===== src/rtl/repadd_pkg.sv =====
// rtl/repadd_pkg.sv - shared types and constants for the repeated-addition multiplier
package repadd_pkg;

    // Operand / datapath width; the controller and datapath must agree on it.
    localparam int REPADD_WIDTH = 16;

    // Controller state encoding.
    typedef enum logic [2:0] {
        IDLE   = 3'd0,
        LOAD_A = 3'd1,
        LOAD_B = 3'd2,
        ADD    = 3'd3,
        DONE   = 3'd4
    } repadd_state_e;

endpackage


===== src/rtl/repadd_ctrl.sv =====
// rtl/repadd_ctrl.sv - control FSM sequencing the repeated-addition multiplier datapath
module repadd_ctrl
    import repadd_pkg::*;
#(
    parameter int WIDTH = REPADD_WIDTH
) (
    input  logic             clk,
    input  logic             rst_n,
    input  logic             start,
    input  logic [WIDTH-1:0] din,
    input  logic             din_vld,
    input  logic             eqz,
    output logic             ldA,
    output logic             ldB,
    output logic             clrP,
    output logic             ldP,
    output logic             decB,
    output logic             busy,
    output logic             done
);

    repadd_state_e r_state;
    repadd_state_e w_next;
    logic          w_din_zero;

    assign w_din_zero = (din == '0);

    // State register; reset aborts any operation in flight and returns to IDLE.
    always_ff @(posedge clk or negedge rst_n) begin
        if (!rst_n) begin
            r_state <= IDLE;
        end else begin
            r_state <= w_next;
        end
    end

    // Next-state and strobe decode; all outputs are pure functions of state and live inputs.
    always_comb begin
        w_next = r_state;
        ldA    = 1'b0;
        ldB    = 1'b0;
        clrP   = 1'b0;
        ldP    = 1'b0;
        decB   = 1'b0;
        busy   = 1'b1;
        done   = 1'b0;
        unique case (r_state)
            IDLE: begin
                busy = 1'b0;
                if (start) begin
                    w_next = LOAD_A;
                end
            end
            LOAD_A: begin
                ldA = din_vld;
                if (din_vld) begin
                    w_next = LOAD_B;
                end
            end
            LOAD_B: begin
                // Accumulator is cleared in the same cycle B is captured.
                ldB  = din_vld;
                clrP = din_vld;
                if (din_vld) begin
                    w_next = w_din_zero ? DONE : ADD;
                end
            end
            ADD: begin
                // The final add leaves B at 1 rather than decrementing to 0.
                ldP  = 1'b1;
                decB = ~eqz;
                if (eqz) begin
                    w_next = DONE;
                end
            end
            DONE: begin
                done   = 1'b1;
                w_next = IDLE;
            end
            default: begin
                w_next = IDLE;
            end
        endcase
    end

endmodule


===== config.mk =====
export PLATFORM = asap7
export DESIGN_NAME = repadd_ctrl
export DESIGN_NICKNAME = d
export VERILOG_FILES = /design/src/rtl/repadd_pkg.sv /design/src/rtl/repadd_ctrl.sv
export SDC_FILE = /design/constraint.sdc
export NUM_CORES = 1
export LEC_CHECK = 0
export BUFFER_PORTS_ARGS = -buffer_cell BUFx2_ASAP7_75t_R
export CORE_AREA = 1 1 5.1 5.3
export CORNER = BC
export DETAILED_ROUTE_END_ITERATION = 12
export DIE_AREA = 0 0 6.1 6.3
export SETUP_SLACK_MARGIN = 40.0
export SYNTH_ARGS = -nofsm -noshare
export SYNTH_HDL_FRONTEND = slang
export SYNTH_SLANG_ARGS = --single-unit

===== constraint.sdc =====
# times in ps, capacitances in fF
create_clock -name clk -period 420 [get_ports clk]
set_clock_uncertainty 10 [all_clocks]
set_input_delay 42 -clock clk [delete_from_list [all_inputs] [get_ports clk]]
set_output_delay 42 -clock clk [all_outputs]
set_load 1 [all_outputs]

# Yosys cells after proc, flatten, opt, wreduce, memory -nomap -nowiden

Cells that the tools add are included.

Eq/ne operators: 8
Mux-type cells: 12
Bitwise gates (word level): 1
Reductions and logical operators: 3

Operators with widths:

| operator                                                              | count |
|---|---|
| 16-bit zero test                                                      | 1 |
| 3-bit 2-to-1 mux                                                      | 5 |
| 3-bit one-hot mux with 4 select lines                                 | 1 |
| 2-bit inequality test, second input constant                          | 4 |
| 3-bit by 2-bit equality test with 1-bit output, second input constant | 2 |
| 1-bit 2-to-1 mux                                                      | 6 |
| 4-bit AND reduction                                                   | 1 |
| 3-bit by 1-bit equality test with 1-bit output, second input constant | 1 |
| 3-bit equality test, second input constant                            | 1 |
| 3-bit zero test                                                       | 1 |
| 1-bit NOT                                                             | 1 |

Register bits after elaboration: 3
Input port bits: 21
Logic and storage cells: 25

# Longest topological paths before layout

Gate-level depths: netlist of run 1.

Word-level depth: 4
Depth in mapped cells: 5
Mapped depth without buffers: 4

# Worst setup path before layout of run 1

No wires, ideal clock.

Path type: register to output
Start point: register r_state[1]
End point: output port ldB
Data arrival time: 122.0 ps
Data required time: 368.0 ps
Path slack: 246.0 ps
Stages on the path, launching flop included: 5
Buffers on the path: 1
Cells stage by stage: DFFASRHQNx1 INVx1 AND2x2 AND3x1 BUFx2

Word-level cells in the longest chain between the ends: 2

RTL lines:

| what                                           | RTL line          | source |
|---|---|---|
| start: declaration                             | repadd_ctrl.sv:22 | `repadd_state_e r_state;` |
| start signal: assignment                       | repadd_ctrl.sv:33 | `r_state <= w_next;` |
| 3-bit by 2-bit equality test with 1-bit output | n/a               |  |
| 1-bit 2-to-1 mux                               | n/a               |  |
| end: declaration                               | repadd_ctrl.sv:14 | `output logic ldB,` |

Every way passes these cells.

# Worst setup path in the final report of run 1

Start point: register r_state[0]
End point: output port decB

Word-level cells in the longest chain between the ends: 2

RTL lines:

| what                                           | RTL line          | source |
|---|---|---|
| 3-bit by 2-bit equality test with 1-bit output | repadd_ctrl.sv:47 | `unique case (r_state)` |
| 1-bit 2-to-1 mux                               | repadd_ctrl.sv:47 |  |
| end: declaration                               | repadd_ctrl.sv:17 | `output logic decB,` |

Every way passes these cells.

==> summary.md, run 1 <==
| Metric | Value |
|---|---|
| Top-area cell type share of the netlist area | 25.49% |
| Max reg flops | 3 |
| Netlist cell types | 20 |
| Syn_area_per_cell | about 0.11 um2 |
| Yosys top cell by area | DFFASRHQNx1 |
| Top flop regs | r_state x3 |
| Tot GR Track Use | 3.733% |
| Worst setup EP type | output pin |
| Worst EP arrival | 161 ps |
| # DRC | 0 |
| Reg power frac | 24.4% |
| Pleak | about 0.0037 uW |
| Post-Route Hold Slack | 11.03 ps |
| Layout fillers | 103 |
| Synthesis-stage register bit count | 3 |
| Die W | 6.100 um |
| Final min period | 213.2 ps |
| Post-DRT Antenna Nets | 0 |
| Max FO, Critical Path | 11 |
| CP startpoint kind | flop |
| Yosys warning count | 1 |
| GR Overflow Total | 0 |
| HPWL Detailed | 101.1 um |
| # clock sinks | 3 |
| Layout area overhead | 70.28% |
| Post-synthesis sequential area ratio | 25.49% |
| Antenna cells | 0 |
| Site Rows | 15 |
| Worst r2r path cells | 4 |
| Cts bufs inserted | 3 |
| Final setup TNS | 0 ps |
| Share of layout cells above drive strength 1 | 59.15% |
| CTS Buffer Depth | 2 |
| Crit Path Category | flop to output pin |
| Placed cell count | 96 |
| Core Region | 16.40 um2 |
| Pwr Density | 15230 mW/mm2 |
| Vias in the first global route | 503 |
| Ports | 28 |
| Die area | 38.43 um2 |
| # setup viols final | 0 |
| Max Cap Violations | 0 |
| CTS tree | done |
| Clock latency on the worst-skew pair | 25 ps |
| Most flop-heavy register | r_state |
| Clock share of power | 15.4% |
| Count of final max-slew check failures | 0 |
| GP Congestion | 0.4845 |
| Synth Instances | 39 |
| Initial core utilization | 27.20% |
| DR vias | 469 |
| Main area contributors after synthesis | DFFASRHQNx1 25%, AND3x1 7.8%, AND2x2 5.9% |
| Outcome | complete, no violations |
| Nets@finish | 93 |
| Unrepaired setup endpoints after global routing | no |
| RR Endpoint | r_state[0]$_DFFE_PN0P_ |
| Switching Share | just under 40% |
| Via density | 4.644 |
| # H-tree levels | 1 |
| Data required, critical path | roughly 370 ps |
| Initial drt markers | 6 |
| Global-route wire length before repair | 186 um |
| Relative slew margins | 78.39% |
| Pwr Total | approximately 120 uW |
| Gate power share | 60.2% |
| Max VDD drop | 3.511 mV |
| Reg clk slew, reported paths | 7 ps |
| Min-delay worst type | input port to async pin |
| Max Fclk | between 4000 and 5000 MHz |
| Worst slew pin tran | between 60 and 70 ps |
| Cell Area, Synth | 4.461 um2 |
| Final hold vios | 0 |
| Clock root buffer | BUFx2 |
| R2R Setup Slk | between 200 and 250 ps |
| Wire length per cell | 1.089 um |
| Die height | 6.300 um |
| 1st-pass router iterations | 2 |
| Psw | 45.67 uW |
| Pin count of the biggest net entering global routing | 12 |
| Design internal power | approximately 70 uW |
| R2R Path Start | r_state[0]$_DFFE_PN0P_ |
| I/O Buffers | 27 |
| Routed Wire Length | between 100 and 150 um |
| Finished Layout Cells | around 100 |
| Crit share post-route | between 50% and 60% |
## per-stage QoR
step	area [um2]	utilization [%]	worst slack, ps
3_3_place_gp	7.232	44.09	234.9
5_1_grt	7.596	46.31	201.2
3_5_place_dp	7.232	44.09	234.0
4_1_cts	7.596	46.31	207.1
2_1_floorplan	4.549	-	246.0
6_report	7.596	46.31	206.8
## power groups by stage
stage	clock network [uW]	logic (uW)	registers, uW
after CTS	18.0	70.3	28.3
final	17.8	69.7	28.2
after global routing	18.4	73.5	28.9
after detailed placement	0	69.9	28.5
after floorplan	0	61.1	22.6
after global placement	0	69.8	28.4
## worst max-delay path, cell delays in order (launching register included)
cell and delay, ps:
DFFASRHQNx1 66, INVx2 19, AND3x1 23, NAND2x1 7
INVx1 6, BUFx2 13
## routing by layer
layer	up-vias	GRT usage (%)	routed length [um]
M1	200	-	-
M2	222	6.564	36
M3	40	6.021	44
M4	7	3.555	23
M5	0	2.720	5
M6	0	0	0
M7	-	0	0
## logic make-up after synthesis
family,count (synthesis),synth area share (%)
simple gates,17,35.95
flops,3,25.49
compound gates,10,27.78
other cells,1,0.9804
buf+inv,8,9.804
## cells in the mapped netlist
cell / n
AND3x1: 4
NOR2x1: 1
BUFx2: 1
OR4x1: 2
OA211x2: 2
BUFx3: 1
TIEHIx1: 1
OA21x2: 2
AO211x2: 1
AND2x2: 3
AO21x2: 1
OR5x1: 2
DFFASRHQNx1: 3
AOI211x1: 1
NAND2x1: 3
INVx1: 5
OAI21x1: 1
AO21x1: 2
INVx2: 1
AND4x1: 2
## final cells by class
type | instances | area [um2] | share of cell area [%]
timing repair buffer | 28 | 2.041 | 26.87
inverter | 6 | 0.2770 | 3.647
multi-input combinational | 27 | 2.843 | 37.43
tap | 30 | 0.8748 | 11.52
clock buffer | 4 | 0.2916 | 3.839
sequential | 3 | 1.137 | 14.97
tie | 3 | 0.1312 | 1.727
## worst max path at each step
stage	from	end	slack, ps	depth (start not counted)
3_3_place_gp	r_state[0]$_DFFE_PN0P_	decB	235	5
2_1_floorplan	r_state[1]$_DFFE_PN0P_	ldB	246	4
4_1_cts	r_state[0]$_DFFE_PN0P_	decB	207	5
5_1_grt	r_state[0]$_DFFE_PN0P_	decB	201	5
3_5_place_dp	r_state[0]$_DFFE_PN0P_	decB	234	5
6_report	r_state[0]$_DFFE_PN0P_	decB	207	5
## repair_timing
action	CTS	global route
endpoints found under the hold margin	3	0
hold buffers	1	0
gates resized for setup	0	0
endpoints found under the setup margin	0	0
setup buffers	0	0
## layout by cell type, fill, tap and decap left out
cell,count
AND2x2,3
AND3x1,4
AND4x1,2
AO211x2,1
AO21x1,2
AO21x2,1
AOI211x1,1
BUFx2,32
DFFASRHQNx1,3
INVx1,5
INVx2,1
NAND2x1,3
NOR2x1,1
OA211x2,2
OA21x2,2
OAI21x1,1
OR4x1,2
OR5x1,2
TIEHIx1,3
(Power assumes the default switching activity.)
==> run 2: changes to the inputs <==
Settings changed: ABC_AREA from default to 1, PLACE_DENSITY from default to 0.67.
Clock period 420 ps to 200 ps, I/O delays scaled along.
==> run 2 against run 1 <==
Setup slack got worse by 180 ps. Non-clock buffer count up 13. Via count grew 9.4%. Hold slack lost 11 ps.
==> summary.md, run 2 <==
| Metric | Value |
|---|---|
| Outcome | complete, no violations |
| Max VDD drop | between 10 and 15 mV |
| Wire length per cell | about 1.0 um |
| Nets@finish | 115 |
| Die W | 6.100 um |
| Netlist cell types | 17 |
| Pwr Density | 37980 mW/mm2 |
| WL M4 | ~20 um |
| # setup viols final | 0 |
| Final setup TNS | 0 ps |
| CTS tree | done |
| Ys flop type | DFFASRHQNx1 |
| Reg clk slew, reported paths | 7 ps |
| Core Util, Final | 63.73% |
| Cts bufs inserted | 3 |
| Via density | 4.171 |
| # DRC | 0 |
| Main area contributors after synthesis | DFFASRHQNx1 20%, NOR2x1 18%, AOI21x1 14% |
| Share of layout cells above drive strength 1 | 61.29% |
| Post-synthesis compound-gate area fraction | 16.16% |
| HPWL Detailed | 105.6 um |
| Yosys warning count | 1 |
| XOR/XNOR Fraction of Synth Area | 0% |
| Crit Path Category | flop to output pin |
| GR Overflow Total | 0 |
| Max Fclk | 5613 MHz |
| R2R Path Start | r_state[1]$_DFFE_PN0P_ |
| Layout area overhead | 81.05% |
| Synth Instances | 48 |
| Antenna cells | 0 |
| # clock sinks | 3 |
| Min-delay worst type | input port to async pin |
| Crit share post-route | 89.08% |
| Beginning of the critical path | r_state[1]$_DFFE_PN0P_ |
| CTS Buffer Depth | 2 |
| I/O Buffers | 27 |
| Site Rows | 15 |
| 1st-pass router iterations | 2 |
| Final hold vios | 0 |
| Pleak | 0.006108 uW |
| Core Region | around 16 um2 |
| Global-route wire length before repair | between 200 and 250 um |
| Pin count of the biggest net entering global routing | 5 |
| Post-DRT Antenna Nets | 0 |
| Commonest non-fill, non-tap cell in the layout | BUFx2 |
| Routed M3 length | 61 um |
| Routed Wire Length | 126 um |
| Max reg flops | 3 |
| Most flop-heavy register | r_state |
| Most frequent cells in the layout | 26 x BUFx2, 15 x BUFx3, 12 x NOR2x1, 7 x AOI21x1, 5 x NAND2x1 |
| Largest family of logic cells by synthesized area | simple AND/OR/NAND/NOR gates |
| Max Cap Violations | 0 |
| Data required, critical path | ~170 ps |
| Count of final max-slew check failures | 0 |
| Worst EP arrival | 148 ps |
| Relative slew margins | roughly 86% |
| Unrepaired setup endpoints after global routing | yes |
| # H-tree levels | 1 |
| Most frequent cell after synthesis | NOR2x1 |
| Die area | 38.43 um2 |
| Vias in the first global route | 559 |
| Final min period | 178.2 ps |
| Clock root buffer | BUFx2 |
| Worst slew pin tran | 43.33 ps |
| Final WS setup | 21.85 ps |
| Die height | around 6.3 um |
| Simple-gate share of the synthesized area | 54.80% |
| Cell Area, Synth | 5.774 um2 |
| Top-area cell type share of the netlist area | 19.70% |
| Max FO, Critical Path | 3 |
| DR vias | 513 |
| CP startpoint kind | flop |
| Initial drt markers | 4 |
| Ports | 28 |
| Clock latency on the worst-skew pair | ~25 ps |
| Syn_area_per_cell | 0.1203 um2 |
| Most instantiated cells after synthesis | 12 x NOR2x1, 7 x AOI21x1, 6 x NAND2x1 |
| Tot GR Track Use | between 4 and 5% |
| Wl on M2 | 37 um |
| Initial core utilization | 35.20% |
| Post-synth ARST share | 100.0% |
| Worst setup EP type | output pin |
| Yosys top cell by area | DFFASRHQNx1 |
| Post-synthesis adder-cell area fraction | 0% |
| Post-synthesis sequential area ratio | between 10% and 20% |
| GP Congestion | about 0.48 |
| Synthesis-stage register bit count | 3 |
| Pre-CTS setup slack | 24.10 ps |
| Top flop regs | r_state x3 |
==> run 2: path summary, 6_finish.rpt <==
path                                     endpoint  slack (ps)  cells after the start
max in group asynchronous  r_state[2]$_DFFE_PN0P_         169                      3
min in group clk           r_state[1]$_DFFE_PN0P_          16                      5
setup / recovery                             decB          22                      5
hold / removal             r_state[0]$_DFFE_PN0P_         0.1                      3
hold reg to reg            r_state[0]$_DFFE_PN0P_          54                      3
setup reg to reg           r_state[2]$_DFFE_PN0P_          25                      7
==> run 2: layout make-up <==
cell class | instances | area, um2
flip-flops and latches | 3 | 1.137
tie cells | 3 | 0.1312
inverters | 5 | 0.3062
multi-input cells | 37 | 4.214
fillers | 91 | 5.949
well taps | 30 | 0.8748
repair buffers | 41 | 3.499
clock buffers | 4 | 0.2916
==> run 2: metrics by stage <==
step	area, um2	power [uW]	hold slack [ps]	std cells
after floorplan	5.861	225.4	-6.904	50
after global placement	8.602	261.3	4.655	106
after detailed placement	8.602	262.4	4.526	106
after CTS	10.12	375.4	0.1737	120
after global routing	10.45	412.9	0.1379	123
final	10.45	397.0	0.1235	123
==> run 2: per-layer routing <==
metal / up-vias / part of all wire, % / global-route usage (%)
M7: - / 0 / 0
M6: 0 / 0 / 0
M5: 0 / 4.8 / 2.503
M4: 9 / 16 / 3.440
M3: 36 / 48 / 9.032
M2: 236 / 29 / 8.008
M1: 232 / - / -
==> run 2: logic make-up after synthesis <==
family	count (synthesis)
AOI/OAI and AO/OA	8
buffers and inverters	7
DFF	3
other	1
and+or+nand+nor	29
==> run 2: timing repair <==
| item | CTS | global route |
|---|---|---|
| setup buffers | 8 | 3 |
| gates resized for setup | 9 | 2 |
| hold endpoints to repair | 3 | 0 |
| pin swaps | 6 | 4 |
| hold buffers | 2 | 0 |
| setup endpoints to repair | 10 | 10 |
==> run 2: report_power, final <==
group / leakage [uW] / internal (uW) / switching (uW)
combinational: 0.00559 / 164 / 137
clock: 0.000174 / 26.1 / 11.7
sequential: 0.000344 / 38.0 / 19.4
==> run 2: worst max-delay path, cell delays in order (launching register included) <==
cell and delay [ps]:
DFFASRHQNx1 55, INVx4 9, NAND2x2 14, BUFx6f 17
NOR3x2 11, BUFx3 16
==> run 3: changes to the inputs <==
Settings changed: MAX_ROUTING_LAYER from default to M5.
==> run 3 against run 2 <==
Combinational power fell by 4%. Count of clock-buffer cells in the layout unchanged. Final area decreased by 0.70%. Critical endpoint unchanged. Largest cell class unchanged.
==> summary.md, run 3 (synthesis results as in run 2) <==
| Metric | Value |
|---|---|
| Outcome | complete, no violations |
| Routed Wire Length | 129 um |
| # H-tree levels | 1 |
| Most flop-heavy register | r_state |
| Worst setup EP type | output pin |
| Pwr Density | 37250 mW/mm2 |
| Unrepaired setup endpoints after global routing | yes |
| Post-Route Hold Slack | 11.28 ps |
| Layout area overhead | 79.79% |
| Site Rows | 15 |
| Worst EP arrival | between 100 and 150 ps |
| Die area | 38.43 um2 |
| Crit Path Category | flop to output pin |
| Layout fillers | 99 |
| Post-Place Cell Area | 8.602 um2 |
| Share of layout cells above drive strength 1 | 61.29% |
| R2R Path Start | r_state[1]$_DFFE_PN0P_ |
| RR Endpoint | r_state[2]$_DFFE_PN0P_ |
| Clock root buffer | BUFx2 |
| Max Fclk | 5601 MHz |
| Via density | between 4 and 5 |
| Data required, critical path | between 150 and 200 ps |
| Relative slew margins | between 80% and 90% |
| Area of the multi-input gates | 4.214 um2 |
| Global-route wire length before repair | between 200 and 250 um |
| Worst r2r path cells | 7 |
| Count of final max-slew check failures | 0 |
| Max VDD drop | 7.781 mV |
| Max FO, Critical Path | 3 |
| Final hold vios | 0 |
| Antenna cells | 0 |
| # clock sinks | 3 |
| HPWL Detailed | between 100 and 150 um |
| Commonest non-fill, non-tap cell in the layout | BUFx2 |
| Pleak | 0.006015 uW |
| Most frequent cells in the layout | 27 x BUFx2, 15 x BUFx3, 12 x NOR2x1, 7 x AOI21x1, 5 x NAND2x1 |
| Worst slew pin tran | 43.48 ps |
| Die W | 6.100 um |
| # setup viols final | 0 |
| CTS tree | done |
| Beginning of the critical path | r_state[1]$_DFFE_PN0P_ |
| CP startpoint kind | flop |
| Initial core utilization | approximately a third |
| Min-delay worst type | input port to async pin |
| Die height | 6.300 um |
| Nets@finish | 115 |
| # DRC | 0 |
| 1st-pass router iterations | 2 |
| Vias in the first global route | slightly below 600 |
| Post-DRT Antenna Nets | 0 |
| R2R Setup Slk | 25 ps |
| Worst Setup EP | decB |
| Cts bufs inserted | 3 |
| Final setup TNS | 0 ps |
| Final min period | about 180 ps |
| Ports | 28 |
| Core Region | 16.40 um2 |
| Max reg flops | 3 |
| I/O Buffers | 27 |
| GR Overflow Total | 0 |
| CTS Buffer Depth | 2 |
| Max Cap Violations | 0 |
| Fin area | 10.38 um2 |
| Reg clk slew, reported paths | 7 ps |
| Core Util, Final | between 60% and 70% |
| Tot GR Track Use | a little over 6% |
| Initial drt markers | 4 |
| Pin count of the biggest net entering global routing | 5 |
| Crit share post-route | 89.26% |
| Top flop regs | r_state x3 |
| Clock latency on the worst-skew pair | 25 ps |
| FF+latch area | 1.137 um2 |
| DR vias | 531 |
| GP Congestion | 0.5120 |
| Wire length per cell | 1.049 um |
==> run 3: through the flow <==
step           instances  setup slack, ps  power [uW]
2_1_floorplan         50            31.05       225.4
4_1_cts              122            22.05       377.4
5_1_grt              123            16.03       403.4
6_report             123            21.47       386.7
3_3_place_gp         106            25.20       261.3
3_5_place_dp         106            23.65       263.2
==> run 3: worst min-delay path by stage <==
stage                      from                     end  cells after the start
final                     rst_n  r_state[1]$_DFFE_PN0P_                      4
after global routing      rst_n  r_state[0]$_DFFE_PN0P_                      4
after CTS                 rst_n  r_state[1]$_DFFE_PN0P_                      4
after detailed placement  rst_n  r_state[0]$_DFFE_PN0P_                      1
after global placement    rst_n  r_state[0]$_DFFE_PN0P_                      1
after floorplan           rst_n  r_state[0]$_DFFE_PN0P_                      0
==> run 3: per-layer routing <==
layer  vias up  share of wire (%)  routed length (um)  GRT usage, %
M1         232                  -                   -             -
M2         250                 29                  38         7.803
M3          40                 50                  65         10.25
M4           9                 15                  19         2.982
M5           0                3.9                   5         2.176
M6           0                  0                   0             -
M7           -                  0                   0             -
==> run 3: final cells by class <==
cell class / instances / area share, %
Multi-Input combinational cell: 37 / 40.59
Sequential cell: 3 / 10.96
Clock buffer: 4 / 2.809
Timing Repair Buffer: 41 / 33.01
Tie cell: 3 / 1.264
Inverter: 5 / 2.949
Tap cell: 30 / 8.427
==> run 3: power by group <==
part / total (uW) / switching, uW / internal [uW]
sequential: 57.6 / 19.6 / 38.0
combinational: 291 / 135 / 156
clock: 38.2 / 12.1 / 26.1
total: 387 / 167 / 220
==> run 3: what timing repair did <==
item | in CTS | in global routing
endpoints found under the hold margin | 3 | 0
setup endpoints to repair | 10 | 10
resized for setup | 9 | 2
hold buffers | 3 | 0
setup buffers | 9 | 1
pin swaps | 5 | 3
==> run 3: worst max-delay path, cell delays in order (launching register included) <==
cell,delay (ps)
DFFASRHQNx1,56
INVx4,9
NAND2x2,14
BUFx6f,17
NOR3x2,10
BUFx3,16
